===== config.mk =====
export PLATFORM = ihp-sg13g2
export DESIGN_NAME = class_value_enum
export DESIGN_NICKNAME = d
export VERILOG_FILES = /design/src/rtl/class_enum_pkg.sv /design/src/rtl/value_classifier.sv /design/src/rtl/class_value_enum.sv
export SDC_FILE = /design/constraint.sdc
export NUM_CORES = 1
export LEC_CHECK = 0
export BUFFER_PORTS_ARGS = -buffer_cell sg13g2_buf_2
export CORE_AREA = 20 20 83 86
export DETAILED_ROUTE_END_ITERATION = 12
export DIE_AREA = 0 0 103 106
export GPL_TIMING_DRIVEN = 0
export PLACE_DENSITY = 0.75
export SYNTH_ARGS = -nofsm -noshare
export SYNTH_HDL_FRONTEND = slang
export SYNTH_SLANG_ARGS = --single-unit

===== constraint.sdc =====
create_clock -name clk -period 0.9 [get_ports clk]
set_input_delay 0.135 -clock clk [delete_from_list [all_inputs] [get_ports clk]]
set_output_delay 0.135 -clock clk [all_outputs]
set_load 0.01 [all_outputs]

===== src/rtl/class_enum_pkg.sv =====
// rtl/class_enum_pkg.sv - shared types, class constants and class-size helper for the value enumerator
package class_enum_pkg;

  typedef enum logic {IDLE, EMIT} state_e;

  localparam logic CLASS_LO = 1'b0;
  localparam logic CLASS_HI = 1'b1;

  // Number of distinct values in a class: [0, thresh) or [thresh, 2**width).
  function automatic int class_size(input logic cls, input int width, input int thresh);
    return (cls == CLASS_HI) ? ((1 << width) - thresh) : thresh;
  endfunction

endpackage


===== src/rtl/value_classifier.sv =====
// rtl/value_classifier.sv - combinational class predicate: is_hi_o = in_i >= THRESH
module value_classifier
  import class_enum_pkg::*;
#(
  parameter int WIDTH  = 4,
  parameter int THRESH = 2
) (
  input  logic [WIDTH-1:0] in_i,
  output logic             is_hi_o
);

  localparam logic [WIDTH-1:0] THR = WIDTH'(THRESH);

  assign is_hi_o = (in_i >= THR);

endmodule


===== src/rtl/class_value_enum.sv =====
// rtl/class_value_enum.sv - emits a stream of values belonging to a requested class, with self-check
module class_value_enum
  import class_enum_pkg::*;
#(
  parameter int WIDTH  = 4,
  parameter int THRESH = 2
) (
  input  logic             clk,
  input  logic             rst_n,
  input  logic             req_valid,
  output logic             req_ready,
  input  logic             req_class,
  input  logic [WIDTH:0]   req_len,
  output logic             out_valid,
  input  logic             out_ready,
  output logic [WIDTH-1:0] out_value,
  output logic             out_last,
  output logic             chk_err
);

  if (THRESH < 1 || THRESH > (1 << WIDTH) - 1) begin : g_bad_thresh
    $error("class_value_enum: THRESH out of range 1 .. 2**WIDTH-1");
  end

  localparam logic [WIDTH-1:0] ONE    = WIDTH'(1);
  localparam logic [WIDTH-1:0] LO_MAX = WIDTH'(THRESH - 1);
  localparam logic [WIDTH-1:0] HI_MIN = WIDTH'(THRESH);
  localparam logic [WIDTH-1:0] HI_MAX = '1;
  localparam logic [WIDTH:0]   REM_ONE  = (WIDTH+1)'(1);
  localparam logic [WIDTH:0]   SIZE_LO  = (WIDTH+1)'(class_size(CLASS_LO, WIDTH, THRESH));
  localparam logic [WIDTH:0]   SIZE_HI  = (WIDTH+1)'(class_size(CLASS_HI, WIDTH, THRESH));

  state_e           state_q, state_d;
  logic             cls_q, cls_d;
  logic [WIDTH:0]   rem_q, rem_d;
  logic [WIDTH-1:0] cur0_q, cur0_d;
  logic [WIDTH-1:0] cur1_q, cur1_d;
  logic             chk_err_q, chk_err_d;

  logic             accept;
  logic             beat_xfer;
  logic             is_last;
  logic             is_hi;

  assign accept    = (state_q == IDLE) && req_valid;
  assign is_last   = (rem_q == REM_ONE);
  assign beat_xfer = (state_q == EMIT) && out_ready;

  always_ff @(posedge clk) begin
    if (!rst_n) state_q <= IDLE;
    else        state_q <= state_d;
  end

  always_comb begin
    state_d = state_q;
    case (state_q)
      IDLE:    if (accept)               state_d = EMIT;
      EMIT:    if (beat_xfer && is_last) state_d = IDLE;
      default:                           state_d = IDLE;
    endcase
  end

  always_comb begin
    req_ready = (state_q == IDLE);
    out_valid = (state_q == EMIT);
    out_value = '0;
    out_last  = 1'b0;
    if (state_q == EMIT) begin
      out_value = cls_q ? cur1_q : cur0_q;
      out_last  = is_last;
    end
    chk_err = chk_err_q;
  end

  value_classifier #(.WIDTH(WIDTH), .THRESH(THRESH)) u_check (
    .in_i    (out_value),
    .is_hi_o (is_hi)
  );

  // Cursors compare against their class bound before incrementing so wrap never relies on overflow.
  always_comb begin
    cls_d     = cls_q;
    rem_d     = rem_q;
    cur0_d    = cur0_q;
    cur1_d    = cur1_q;
    chk_err_d = chk_err_q;
    if (accept) begin
      cls_d = req_class;
      if (req_len != '0)            rem_d = req_len;
      else if (req_class == CLASS_HI) rem_d = SIZE_HI;
      else                          rem_d = SIZE_LO;
    end
    if (beat_xfer) begin
      rem_d = rem_q - REM_ONE;
      if (cls_q == CLASS_HI) cur1_d = (cur1_q == HI_MAX) ? HI_MIN : cur1_q + ONE;
      else                   cur0_d = (cur0_q == LO_MAX) ? '0     : cur0_q + ONE;
    end
    if (out_valid && (is_hi != cls_q)) chk_err_d = 1'b1;
  end

  always_ff @(posedge clk) begin
    if (!rst_n) begin
      cls_q     <= CLASS_LO;
      rem_q     <= '0;
      cur0_q    <= '0;
      cur1_q    <= HI_MIN;
      chk_err_q <= 1'b0;
    end else begin
      cls_q     <= cls_d;
      rem_q     <= rem_d;
      cur0_q    <= cur0_d;
      cur1_q    <= cur1_d;
      chk_err_q <= chk_err_d;
    end
  end

endmodule

* Yosys cells after proc, flatten, opt, wreduce, memory -nomap -nowiden *
Cells that the tools add are included.

storage, ports and cells
  input bits = 10
  memory bits (read-only) = 0
  memory bits (writable) = 0
  word-level logic and storage cells = 36
  bits in latches = 0
  memories = 0
  register bits = 16

cells by class
  magnitude comparators = 1
  div/mod/pow operators = 0
  shifts and indexed selects = 0
  reductions and logical operators = 8
  bitwise operators = 2
  add/subtract/negate cells = 3
  multipliers = 0
  mux-type cells = 12
  equal/unequal tests = 4

operators by type and width
  operator                                              number
  2-to-1 mux 4 bit                                      5
  2-to-1 mux 5 bit                                      3
  adder 4 x 1 -> 4 bit (second input constant)          2
  == test 5 x 1 -> 1 bit (second input constant)        1
  nonzero test 5 bit                                    1
  subtractor 5 x 1 -> 5 bit (second input constant)     1
  == test 4 x 1 -> 1 bit (second input constant)        1
  == test 4 bit (second input constant)                 1
  >= comparator 4 x 2 -> 1 bit (second input constant)  1
  logical AND 1 bit                                     4
  AND reduction 2 bit                                   2
  2-to-1 mux 1 bit                                      3
  inverter 1 bit                                        2
  case mux 1 bit (2 select lines)                       1
  nonzero test 2 bit                                    1
  != test 1 bit                                         1

* Longest topological paths before layout *
Gate-level depths: netlist of the first run.

  depth after elaboration = 5
  depth in mapped cells = 7
  depth with buffers taken out = 4

* Cells and area by module *
Synthesis of the first run repeated with hierarchy kept, for this count alone.

second synthesis, totals
  cells, all modules = 112
  area total of the unflattened synthesis = 1741.8 sq um

by module, submodules not included
  module            area an instance (sq um)  times used  sequential area each (sq um)  cells an instance
  class_value_enum  1729.1                    1           783.8                         111
  value_classifier  12.7                      1           0.0                           1

* Least setup slack after synthesis of the first run *
Ideal clock, no wire load.

  path type = reg2reg
  start point = reg state_q, in the netlist out_valid
  end point = reg cur1_q[2]
  path slack = 0.000 ns
  setup time = 0.122 ns
  cell stages (with the launch flop) = 8
  arrival = 0.778 ns
  cell sequence = dfrbpq_1 -> buf_8 -> and2_2 -> buf_8 -> buf_16 -> nand3_1 -> xor2_1 -> nor2_1

between the ends
  longest elaborated chain between the ends = 2

ends and longest elaborated chain
  item                                  line                     source
  start: declaration                    class_value_enum.sv:33   state_e state_q, state_d;
  start signal: assignment              class_value_enum.sv:51   else state_q <= state_d;
  logical AND 1 bit                     class_value_enum.sv:47   assign beat_xfer = (state_q == EMIT) && out_ready;
  AND reduction 2 bit (no source line)  -
  end signal: assignment                class_value_enum.sv:112  cur1_q <= cur1_d;
  end: declaration                      class_value_enum.sv:37   logic [WIDTH-1:0] cur1_q, cur1_d;

Every way passes these cells.
A chain may end at the register's enable or synchronous reset.

* Worst setup path after layout of the first run *
  start point = reg state_q, in the netlist out_valid
  end point = reg cur0_q[3]

between the ends
  longest elaborated chain between the ends = 2

ends and longest elaborated chain
  item                                  line                     source
  logical AND 1 bit                     class_value_enum.sv:47
  AND reduction 2 bit (no source line)  -
  end signal: assignment                class_value_enum.sv:111  cur0_q <= cur0_d;
  end: declaration                      class_value_enum.sv:36   logic [WIDTH-1:0] cur0_q, cur0_d;

Every way passes these cells.

==> results of run 1 <==
## cells in the final DEF (no fill, tap or decap), drive strengths merged, types with 6 or more instances in the layout
cell	Yosys	routed
o21ai	7	7
buf	5	50
nand2	8	8
nor2	15	15
nand3	6	6
dfrbpq	16	16
nand2b	6	6
a21oi	11	11
and2	6	6
tiehi	1	16
## metrics by stage
stage,worst slack (ps),TNS (ps),std cells,cell area [um2],util
floorplan,28.9,0,126,1850,-
finish,-63.9,-252,171,2360,0.626
global placement,0.977,0,143,2000,0.531
global route,-121,-810,171,2360,0.626
detailed placement,-395,-3300,147,2030,0.538
CTS,-41.3,-254,170,2340,0.620
## what timing repair did
action,in CTS,in global routing
setup buffers,17,3
pin swaps,14,14
resized for setup,25,9
setup endpoints to repair,22,16
## logic make-up (layout without fill, tap and decap cells)
kind of cell    count (synthesis)  in the layout  share of synthesized area
compound gates                 23             23                      0.131
xor+xnor                        8              8                     0.0668
buf+inv                         9             54                     0.0741
flops                          16             16                      0.451
other cells                     1             16                    0.00418
simple gates                   54             54                      0.272
## per-layer routing
metal,vias to the layer above,share of wire,wire (um)
Metal5,-,0,0
Metal4,0,0.032,115
Metal3,22,0.42,1530
Metal2,409,0.55,1990
Metal1,496,-,-
## state kept, by name, indices dropped and copies added, names as in the netlist
register,count
rem_q,5
cur0_q,4
cur1_q,4
chk_err,1
cls_q,1
out_valid,1
## where the power goes
group,total [uW],internal (uW),switching (uW)
Clock,316,147,169
Sequential,1010,993,16.7
Combinational,233,120,113
Total,1560,1260,299
## worst max-delay path, delay by kind of cell, from the launching register on
| family | cells | cell delay [ps] |
|---|---|---|
| buffers and inverters | 1 | 90 |
| DFF | 1 | 230 |
| and+or+nand+nor | 3 | 390 |
| xor gates and xnor gates | 1 | 150 |
## path summary, 6_finish.rpt
| check | start | end | slack, ps | cells past startpoint |
|---|---|---|---|---|
| setup / recovery | out_valid | cur0_q[3] | -60 | 5 |
| hold / removal | rst_n | cur1_q[1] | 120 | 2 |
| setup reg to reg | out_valid | cur0_q[3] | -60 | 5 |
| hold reg to reg | chk_err | chk_err | 320 | 2 |
## final cells by class
cell class                      count  area (um2)
Tie cell                           16         116
Inverter                            4        23.6
Clock buffer                        8        67.1
Fill cell                         200        1410
Buffer                              3        76.2
Timing Repair Buffer               39         428
Multi-Input combinational cell     85         856
Sequential cell                    16         795
==> results.tsv, run 1 <==
stage	metric	value	unit
route	DR vias/cell	5.42	
power	static leakage	0.104	uW
route	drt pass-1 iters	4	
cts	Clock Sinks	16	
grt	global-route wire length before repair	5.64	mm
worst_setup_path	Max stage delay on crit path	230	ps
sta	final worst-path cycle share	1.07	
floorplanning	Die ar.	0.0109	mm2
synthesis	Mean Syn Cell Area	15.7	um2
sta	RSZ-0062 raised after global routing	true	
floorplanning	die width	103	um
worst_setup_path	crit end category	register	
worst_setup_path	CP Class	register to register	
power	PwrDens	660	mW/mm2
cts	clock slew seen by the registers of the worst setup and hold paths	60	ps
grt	initial antenna violation count	0	
floorplanning	Tap Cells	0	
sta	max-fanout violation count	0	
floorplanning	Initial Util	0.461	
grt	vias in the first global route	923	
worst_setup_path	CP Data Required Time	970	ps
place	IO Port Bufs	17	
grt	Metal3 Usage GRT	0.0708	
route	post-route ant nets	0	
synthesis	top-count cell post-synth	dfrbpq_1	
floorplanning	I/O pins	18	
sta	Setup WS post-layout	-63.9	ps
synthesis	Post-Syn Instances	111	
power	Max VDD drop	8450	uV
grt	total grt overflow	0	
final_layout	Area Growth Syn to Fin	35.9	%
worst_setup_path	crit-path cells	and2_2, buf_8, nand4_1, xor2_1, nor2_1	
final_layout	fraction of layout cells with a size suffix above 1	0.287	
run	max-cap violation count	0	
synthesis	number of synthesized register bits	16	
cts	total CTS buffers	5	
synthesis	Synth top area share	0.451	
floorplanning	core area	0.00377	mm2
floorplanning	cell row count	16	
worst_setup_path	crit path DAT	1030	ps
grt	largest net degree at the start of global routing	9	
sta	worst slew pin tran	182	ps
worst_setup_path	Max FO, Critical Path	8	
synthesis	list of most frequent post-synthesis cells	16 x dfrbpq_1, 15 x nor2_1, 11 x a21oi_1	
grt	GRT busiest layer	Metal2	
sta	FMAX	1.04	GHz
cts	Hold Buf Count CTS	0	
run_status	failing checks	setup timing	
route	via count	927	
power	overall power	1560	uW
floorplanning	Die Span Y	106	um
run_status	run status	finished, violations left	
grt	All-Layer GR Usage	0.0494	
sta	fin crit period	964	ps
synthesis	Seq/Total Area, Yosys	0.451	
cts	clk root buf	buf_2	
synthesis	Top FF cell, synth	dfrbpq_1	
route	DRC viols	0	
worst_setup_path	crit start category	register	
cts	CTS tree	built	
synthesis	Cell Area, Synth	0.00174	mm2
sta	Setup Skew	8.70	ps
sta	hold violation total from the final report	0	
sta	final setup vio count	9	
sta	hold_ws	116	ps
place	GP Congestion	0.519	
final_layout	n_diodes	0	
grt	grt Metal4 use	0.00138	
synthesis	Area contributors post-synth	dfrbpq_1 45%, nor2_1 6.3%, a21oi_1 5.7%, xor2_1 4.2%, o21ai_1 3.7%	
sta	Relative slew margins	0.927	
cts	later-pin clock latency in the skew report	190	ps
route	drt total wl	3.63	mm
cts	Clock Path Buffers	2	
synthesis	Netlist cell types	25	
synthesis	Yosys warning total	1	
final_layout	Final Net Count	180	
worst_setup_path	Slowest-stage cell, CP	dfrbpq_2	
place	HPWL after DPL	2.38	mm
synthesis	dominant cell type by area after synthesis	dfrbpq_1	
route	DRT iter0 DRCs	72	
grt	Metal2 Track Usage GR	0.136	
sta	count of pins over their slew limit	0	
hold_path	type of the tightest min-delay check	input port to register	
route	post-DR wirelength/cell	21.2	um
cts	htree depth	2	
Note: power is estimated with default switching activity, not from simulation.
==> run 2: changes to the inputs <==
==> constraint.sdc (replaced) <==
create_clock -name clk -period 0.9 [get_ports clk]
set_input_delay 0.045 -clock clk [delete_from_list [all_inputs] [get_ports clk]]
set_output_delay 0.045 -clock clk [all_outputs]
set_load 0.01 [all_outputs]
==> results.tsv, run 2 (synthesis gave the netlist of run 1 again) <==
stage	metric	value	unit	change
run_status	run status	finished, violations left		
run_status	failing checks	setup timing		
worst_setup_path	crit path DAT	1000	ps	-30 ps
final_layout	fraction of layout cells with a size suffix above 1	0.258		-0.0289
worst_setup_path	crit end category	register		
place	IO Port Bufs	17		unchanged
floorplanning	Initial Util	0.461		unchanged
worst_setup_path	crit-path cells	and2_2, buf_8, nand4_1, xor2_1, nor2_1		
grt	vias in the first global route	875		-5.2%
worst_setup_path	CP Class	register to register		
sta	hold_ws	26.5	ps	-89.7 ps
floorplanning	core area	0.00377	mm2	unchanged
cts	total CTS buffers	5		unchanged
cts	Hold Buf Count CTS	0		unchanged
sta	final worst-path cycle share	1.03		-0.0390
floorplanning	cell row count	16		unchanged
grt	largest net degree at the start of global routing	9		unchanged
sta	Setup Skew	10.1	ps	+1.35 ps
cts	Clock Path Buffers	2		unchanged
grt	global-route wire length before repair	5.28	mm	-6.3%
route	via count	898		-3.1%
cts	later-pin clock latency in the skew report	190	ps	about the same
final_layout	max FFs per register	5		unchanged
sta	Setup WS post-layout	-28.7	ps	+35.1 ps
grt	total grt overflow	0		unchanged
worst_setup_path	Max stage delay on crit path	210	ps	-20 ps
floorplanning	I/O pins	18		unchanged
final_layout	Largest regs	rem_q: 5 flops, cur0_q: 4 flops, cur1_q: 4 flops		
final_layout	Finished Cell Area	0.00229	mm2	-3.2%
final_layout	most frequent cells in the layout	23 x buf_2, 16 x tiehi, 15 x nor2_1		
cts	Clock Sinks	16		unchanged
final_layout	Final Net Count	172		-4.4%
route	DRT iter0 DRCs	64		-11%
cts	clock slew seen by the registers of the worst setup and hold paths	60	ps	about the same
route	DR vias/cell	5.51		+1.6%
hold_path	type of the tightest min-delay check	input port to register		
route	post-route ant nets	0		unchanged
worst_setup_path	Slowest-stage cell, CP	dfrbpq_2		
grt	initial antenna violation count	0		unchanged
route	post-DR wirelength/cell	21.0	um	-0.87%
power	static leakage	0.106	uW	+2.4%
floorplanning	Die ar.	0.0109	mm2	unchanged
route	drt pass-1 iters	4		unchanged
floorplanning	Die Span Y	106	um	unchanged
sta	FMAX	1.08	GHz	+3.8%
place	GP Congestion	0.519		unchanged
worst_setup_path	CP delay by family, top	simple AND/OR/NAND/NOR gates		
final_layout	non-filler cells, final	163		-4.7%
cts	CTS tree	built		
final_layout	n_diodes	0		unchanged
worst_setup_path	CP bufs+invs	1		unchanged
final_layout	Biggest register	rem_q		
power	Max VDD drop	4630	uV	-45%
place	placed inst area	0.00203	mm2	unchanged
grt	All-Layer GR Usage	0.0465		-0.00289
power	PwrDens	670	mW/mm2	+1.5%
sta	count of pins over their slew limit	0		unchanged
worst_setup_path	crit start category	register		
sta	final setup vio count	1		-8
sta	worst slew pin tran	191	ps	+8.82 ps
worst_setup_path	CP Data Required Time	970	ps	about the same
place	HPWL after DPL	2.38	mm	unchanged
cts	clk root buf	buf_2		
floorplanning	die width	103	um	unchanged
final_layout	most common cell after layout, fill and taps aside	buf_2		
worst_setup_path	Max FO, Critical Path	5		-3
run	max-cap violation count	0		unchanged
sta	max-fanout violation count	0		unchanged
sta	RSZ-0062 raised after global routing	true		
sta	hold violation total from the final report	0		unchanged
place	Cells after DPL	147		unchanged
route	drt total wl	3.43	mm	-5.5%
sta	Relative slew margins	0.924		-0.00352
route	DRC viols	0		unchanged
floorplanning	Tap Cells	0		unchanged
cts	htree depth	2		unchanged
final_layout	Area Growth Syn to Fin	31.5	%	
sta	fin crit period	929	ps	-35.1 ps
[run 2: changes by cell type in the layout (fill, tap and decap cells not counted), sizes merged]
| cell | previous run | this run |
|---|---|---|
| buf | 50 | 42 |
[run 2: path summary, 6_finish.rpt]
path | slack [ps] | to | startpoint | cells after the start
worst max-delay path | -30 | cur0_q[3] | out_valid | 5
worst min-delay path | 30 | cur1_q[1] | rst_n | 2
worst max register to register | -30 | cur0_q[3] | out_valid | 5
worst min register to register | 320 | chk_err | chk_err | 2
[run 2: layout make-up]
class / instances / area [um2]
Fill cell: 207 / 1490
Sequential cell: 16 / 793
Buffer: 2 / 52.6
Multi-Input combinational cell: 85 / 844
Tie cell: 16 / 116
Inverter: 4 / 23.6
Clock buffer: 8 / 67.1
Timing Repair Buffer: 32 / 390
[run 2: worst register-to-register path, stage by stage (launching register included)]
cell	delay [ps]
dfrbpq_2	210
and2_2	160
buf_8	90
nand4_1	150
xor2_1	140
nor2_1	60
[run 2: report_power, final]
group	switching, uW	internal [uW]	total [uW]
Sequential	18.5	992	1010
Clock	166	147	313
Combinational	100	107	208
[run 2: per-stage QoR]
step | total power (uW) | setup slack, ps | setup TNS, ps | utilization
floorplan | 1130 | 28.9 | 0 | -
global placement | 1180 | 0.977 | 0 | 0.531
detailed placement | 1190 | -395 | -3300 | 0.538
CTS | 1520 | -23.7 | -57.6 | 0.581
global route | 1590 | -54.8 | -184 | 0.606
finish | 1530 | -28.7 | -28.7 | 0.606
[run 2: routing by layer]
layer   vias to the layer above  global-route usage  wire, um
Metal1                      481                   -         -
Metal5                        -                   0        10
Metal2                      396               0.121      1770
Metal4                        2             0.00322       120
Metal3                       19              0.0698      1530
[run 2: what timing repair did]
action	CTS	global route
hold endpoints to repair	0	0
setup buffers	8	4
resized for setup	14	12
setup endpoints to repair	21	15
pin swaps	4	6
==> run 3: changes to the inputs <==
--- a/config.mk
+++ b/config.mk
@@ -5,12 +5,13 @@
 export SDC_FILE = /design/constraint.sdc
 export NUM_CORES = 1
 export LEC_CHECK = 0
+export ABC_AREA = 1
 export BUFFER_PORTS_ARGS = -buffer_cell sg13g2_buf_2
 export CORE_AREA = 20 20 83 86
 export DETAILED_ROUTE_END_ITERATION = 12
 export DIE_AREA = 0 0 103 106
 export GPL_TIMING_DRIVEN = 0
-export PLACE_DENSITY = 0.75
+export PLACE_DENSITY = 0.74
 export SYNTH_ARGS = -nofsm -noshare
 export SYNTH_HDL_FRONTEND = slang
 export SYNTH_SLANG_ARGS = --single-unit
==> results.tsv, run 3 <==
stage	metric	value	unit	change
synthesis	Yosys warning total	1		unchanged
final_layout	max FFs per register	5		unchanged
final_layout	fill cell instance count of the final layout	219		+5.8%
sta	final setup vio count	9		+8
synthesis	Area contributors post-synth	dfrbpq_1 46%, a21oi_1 8.0%, o21ai_1 8.0%, inv_1 6.4%, nand2_1 5.6%		
sta	final worst-path cycle share	1.06		+0.0253
hold_path	hold wc startpoint	rst_n		
final_layout	Final Net Count	191		+11%
synthesis	Netlist cell types	21		-16%
synthesis	number of synthesized register bits	16		unchanged
floorplanning	Tap Cells	0		unchanged
final_layout	most common cell after layout, fill and taps aside	buf_2		
final_layout	Largest regs	rem_q: 5 flops, cur0_q: 4 flops, cur1_q: 4 flops		
worst_setup_path	Max stage delay on crit path	200	ps	about the same
final_layout	Finished Cell Area	0.00227	mm2	-0.63%
worst_setup_path	crit path launch	out_valid		
worst_setup_path	CP endpoint	rem_q[3]		
run_status	failing checks	setup timing		
worst_setup_path	CP Class	register to register		
grt	initial antenna violation count	0		unchanged
worst_setup_path	R2R Setup Slk	-50	ps	-20 ps
final_layout	post-layout utilization of the core	0.602		-0.00385
synthesis	Synth top area share	0.464		+0.0126
cts	clock slew seen by the registers of the worst setup and hold paths	50	ps	about the same
synthesis	list of most frequent post-synthesis cells	20 x inv_1, 16 x dfrbpq_1, 15 x a21oi_1, 15 x o21ai_1, 13 x nand2_1		
floorplanning	cell row count	16		unchanged
place	Setup Slack @ Placement	-212	ps	+183 ps
worst_setup_path	CP Data Required Time	970	ps	about the same
cts	later-pin clock latency in the skew report	190	ps	about the same
hold_path	WHS Path Cells	3		+1
run_status	run status	finished, violations left		
floorplanning	I/O pins	18		unchanged
worst_setup_path	crit start category	register		
worst_setup_path	reg2reg path depth	8		+3
sta	FMAX	1.05	GHz	-2.4%
floorplanning	core area	0.00377	mm2	unchanged
run	max-cap violation count	0		unchanged
sta	hold violation total from the final report	0		unchanged
worst_setup_path	crit path DAT	1030	ps	+30 ps
sta	hold_ws	46.5	ps	+20.0 ps
cts	Clock Path Buffers	2		unchanged
cts	total CTS buffers	5		unchanged
place	placed inst area	0.00198	mm2	-2.8%
synthesis	Mean Syn Cell Area	13.9	um2	-11%
cts	CTS tree	built		
grt	largest net degree at the start of global routing	9		unchanged
synthesis	Cell Area, Synth	0.00169	mm2	-2.7%
synthesis	Top FF cell, synth	dfrbpq_1		
route	drt total wl	3.56	mm	+3.8%
place	IO Port Bufs	16		-1
grt	All-Layer GR Usage	0.0446		-0.00193
route	via count	948		+5.6%
sta	max-fanout violation count	0		unchanged
route	post-route ant nets	0		unchanged
power	PwrDens	682	mW/mm2	+1.9%
sta	Setup WS post-layout	-51.5	ps	-22.7 ps
floorplanning	Initial Util	0.448		-0.0125
route	post-DR wirelength/cell	19.6	um	-7.0%
sta	count of pins over their slew limit	0		unchanged
route	DRT iter0 DRCs	65		+1.6%
floorplanning	Die Span Y	106	um	unchanged
final_layout	n_diodes	0		unchanged
sta	Relative slew margins	0.922		-0.00136
grt	total grt overflow	0		unchanged
power	overall power	1550	uW	+1.2%
power	static leakage	0.103	uW	-2.9%
floorplanning	Die ar.	0.0109	mm2	unchanged
sta	fin crit period	951	ps	+22.7 ps
final_layout	most frequent cells in the layout	22 x buf_2, 19 x buf_1, 16 x inv_1, 16 x tiehi, 15 x o21ai_1		
grt	global-route wire length before repair	5.13	mm	-2.9%
worst_setup_path	r2r endpoint	rem_q[3]		
sta	RSZ-0062 raised after global routing	true		
cts	htree depth	2		unchanged
route	DRC viols	0		unchanged
route	DR vias/cell	5.21		-5.5%
worst_setup_path	Slowest-stage cell, CP	dfrbpq_2		
place	HPWL after DPL	2.41	mm	+1.2%
grt	vias in the first global route	868		-0.80%
sta	Setup Skew	3.08	ps	-6.97 ps
worst_setup_path	Max FO, Critical Path	7		+2
synthesis	Post-Syn Instances	122		+9.9%
worst_setup_path	crit end category	register		
cts	Clock Sinks	16		unchanged
synthesis	top-count cell post-synth	inv_1		
floorplanning	die width	103	um	unchanged
final_layout	Area Growth Syn to Fin	34.3	%	
worst_setup_path	crit-path cells	buf_8, nand2_2, buf_4, buf_8, buf_1, nand2_2, o21ai_1, a21oi_1		
cts	clk root buf	buf_2		
place	GP Congestion	0.534		+2.9%
synthesis	dominant cell type by area after synthesis	dfrbpq_1		
final_layout	Biggest register	rem_q		
power	Max VDD drop	4370	uV	-5.7%
sta	worst slew pin tran	194	ps	+3.41 ps
route	drt pass-1 iters	4		unchanged
final_layout	fraction of layout cells with a size suffix above 1	0.280		+0.0226
hold_path	type of the tightest min-delay check	input port to register		
synthesis	Seq/Total Area, Yosys	0.464		+0.0126
worst_setup_path	r2r startpoint	out_valid		
[run 3: changes by cell type after synthesis, sizes merged, moves of 4 or more]
cell    change
o21ai       +8
xor2        -5
nor2        -4
a21oi       +4
inv        +16
nand2b      -5
nand2       +9
and2        -5
[run 3: cell families after synthesis]
group / Yosys count / share of synthesized area
buf+inv: 22 / 0.0869
simple gates: 50 / 0.263
flops: 16 / 0.464
xor+xnor: 1 / 0.00858
other cells: 1 / 0.00429
compound gates: 32 / 0.174
[run 3: worst min-delay path by stage]
stage / end / slack, ps
global placement: cur0_q[3] / 240
global route: cur0_q[2] / 30
floorplan: out_valid / 170
finish: cur0_q[2] / 50
CTS: cur0_q[2] / 2
detailed placement: cur0_q[3] / 210
[run 3: through the flow]
step	instances	setup TNS (ps)
finish	182	-269
global placement	153	-185
detailed placement	157	-1590
global route	182	-1050
floorplan	137	0
CTS	170	-15.2
[run 3: area by class of cell]
type / instances / area, um2 / area share
tie: 16 / 116 / 0.0511
inverter: 20 / 120 / 0.0527
buffer: 1 / 14.5 / 0.00639
timing repair buffer: 38 / 372 / 0.164
multi-input combinational: 83 / 791 / 0.348
clock buffer: 8 / 67.1 / 0.0296
sequential: 16 / 791 / 0.348
[run 3: power breakdown]
| part | total, uW | switching [uW] | internal, uW |
|---|---|---|---|
| Sequential | 1020 | 20.9 | 997 |
| Clock | 318 | 171 | 147 |
| Combinational | 213 | 116 | 97.0 |
[run 3: repair_timing]
action                                  CTS  global route
pin swaps                                 4            11
hold buffers                              1             0
endpoints found under the hold margin     1             0
resized for setup                        12            14
endpoints found under the setup margin   19            13
setup buffers                             5            12
[run 3: routing by layer]
layer | global-route usage | wire (um) | vias up
Metal3 | 0.0645 | 1490 | 26
Metal1 | - | - | 517
Metal2 | 0.121 | 1960 | 405
Metal5 | 0 | 0 | -
Metal4 | 0.00138 | 118 | 0
[run 3: critical path: cells and delay by family, from the launching register on]
kind | cells | cell delay (ps)
flops | 1 | 200
simple gates | 2 | 140
compound gates | 2 | 170
buf+inv | 4 | 320
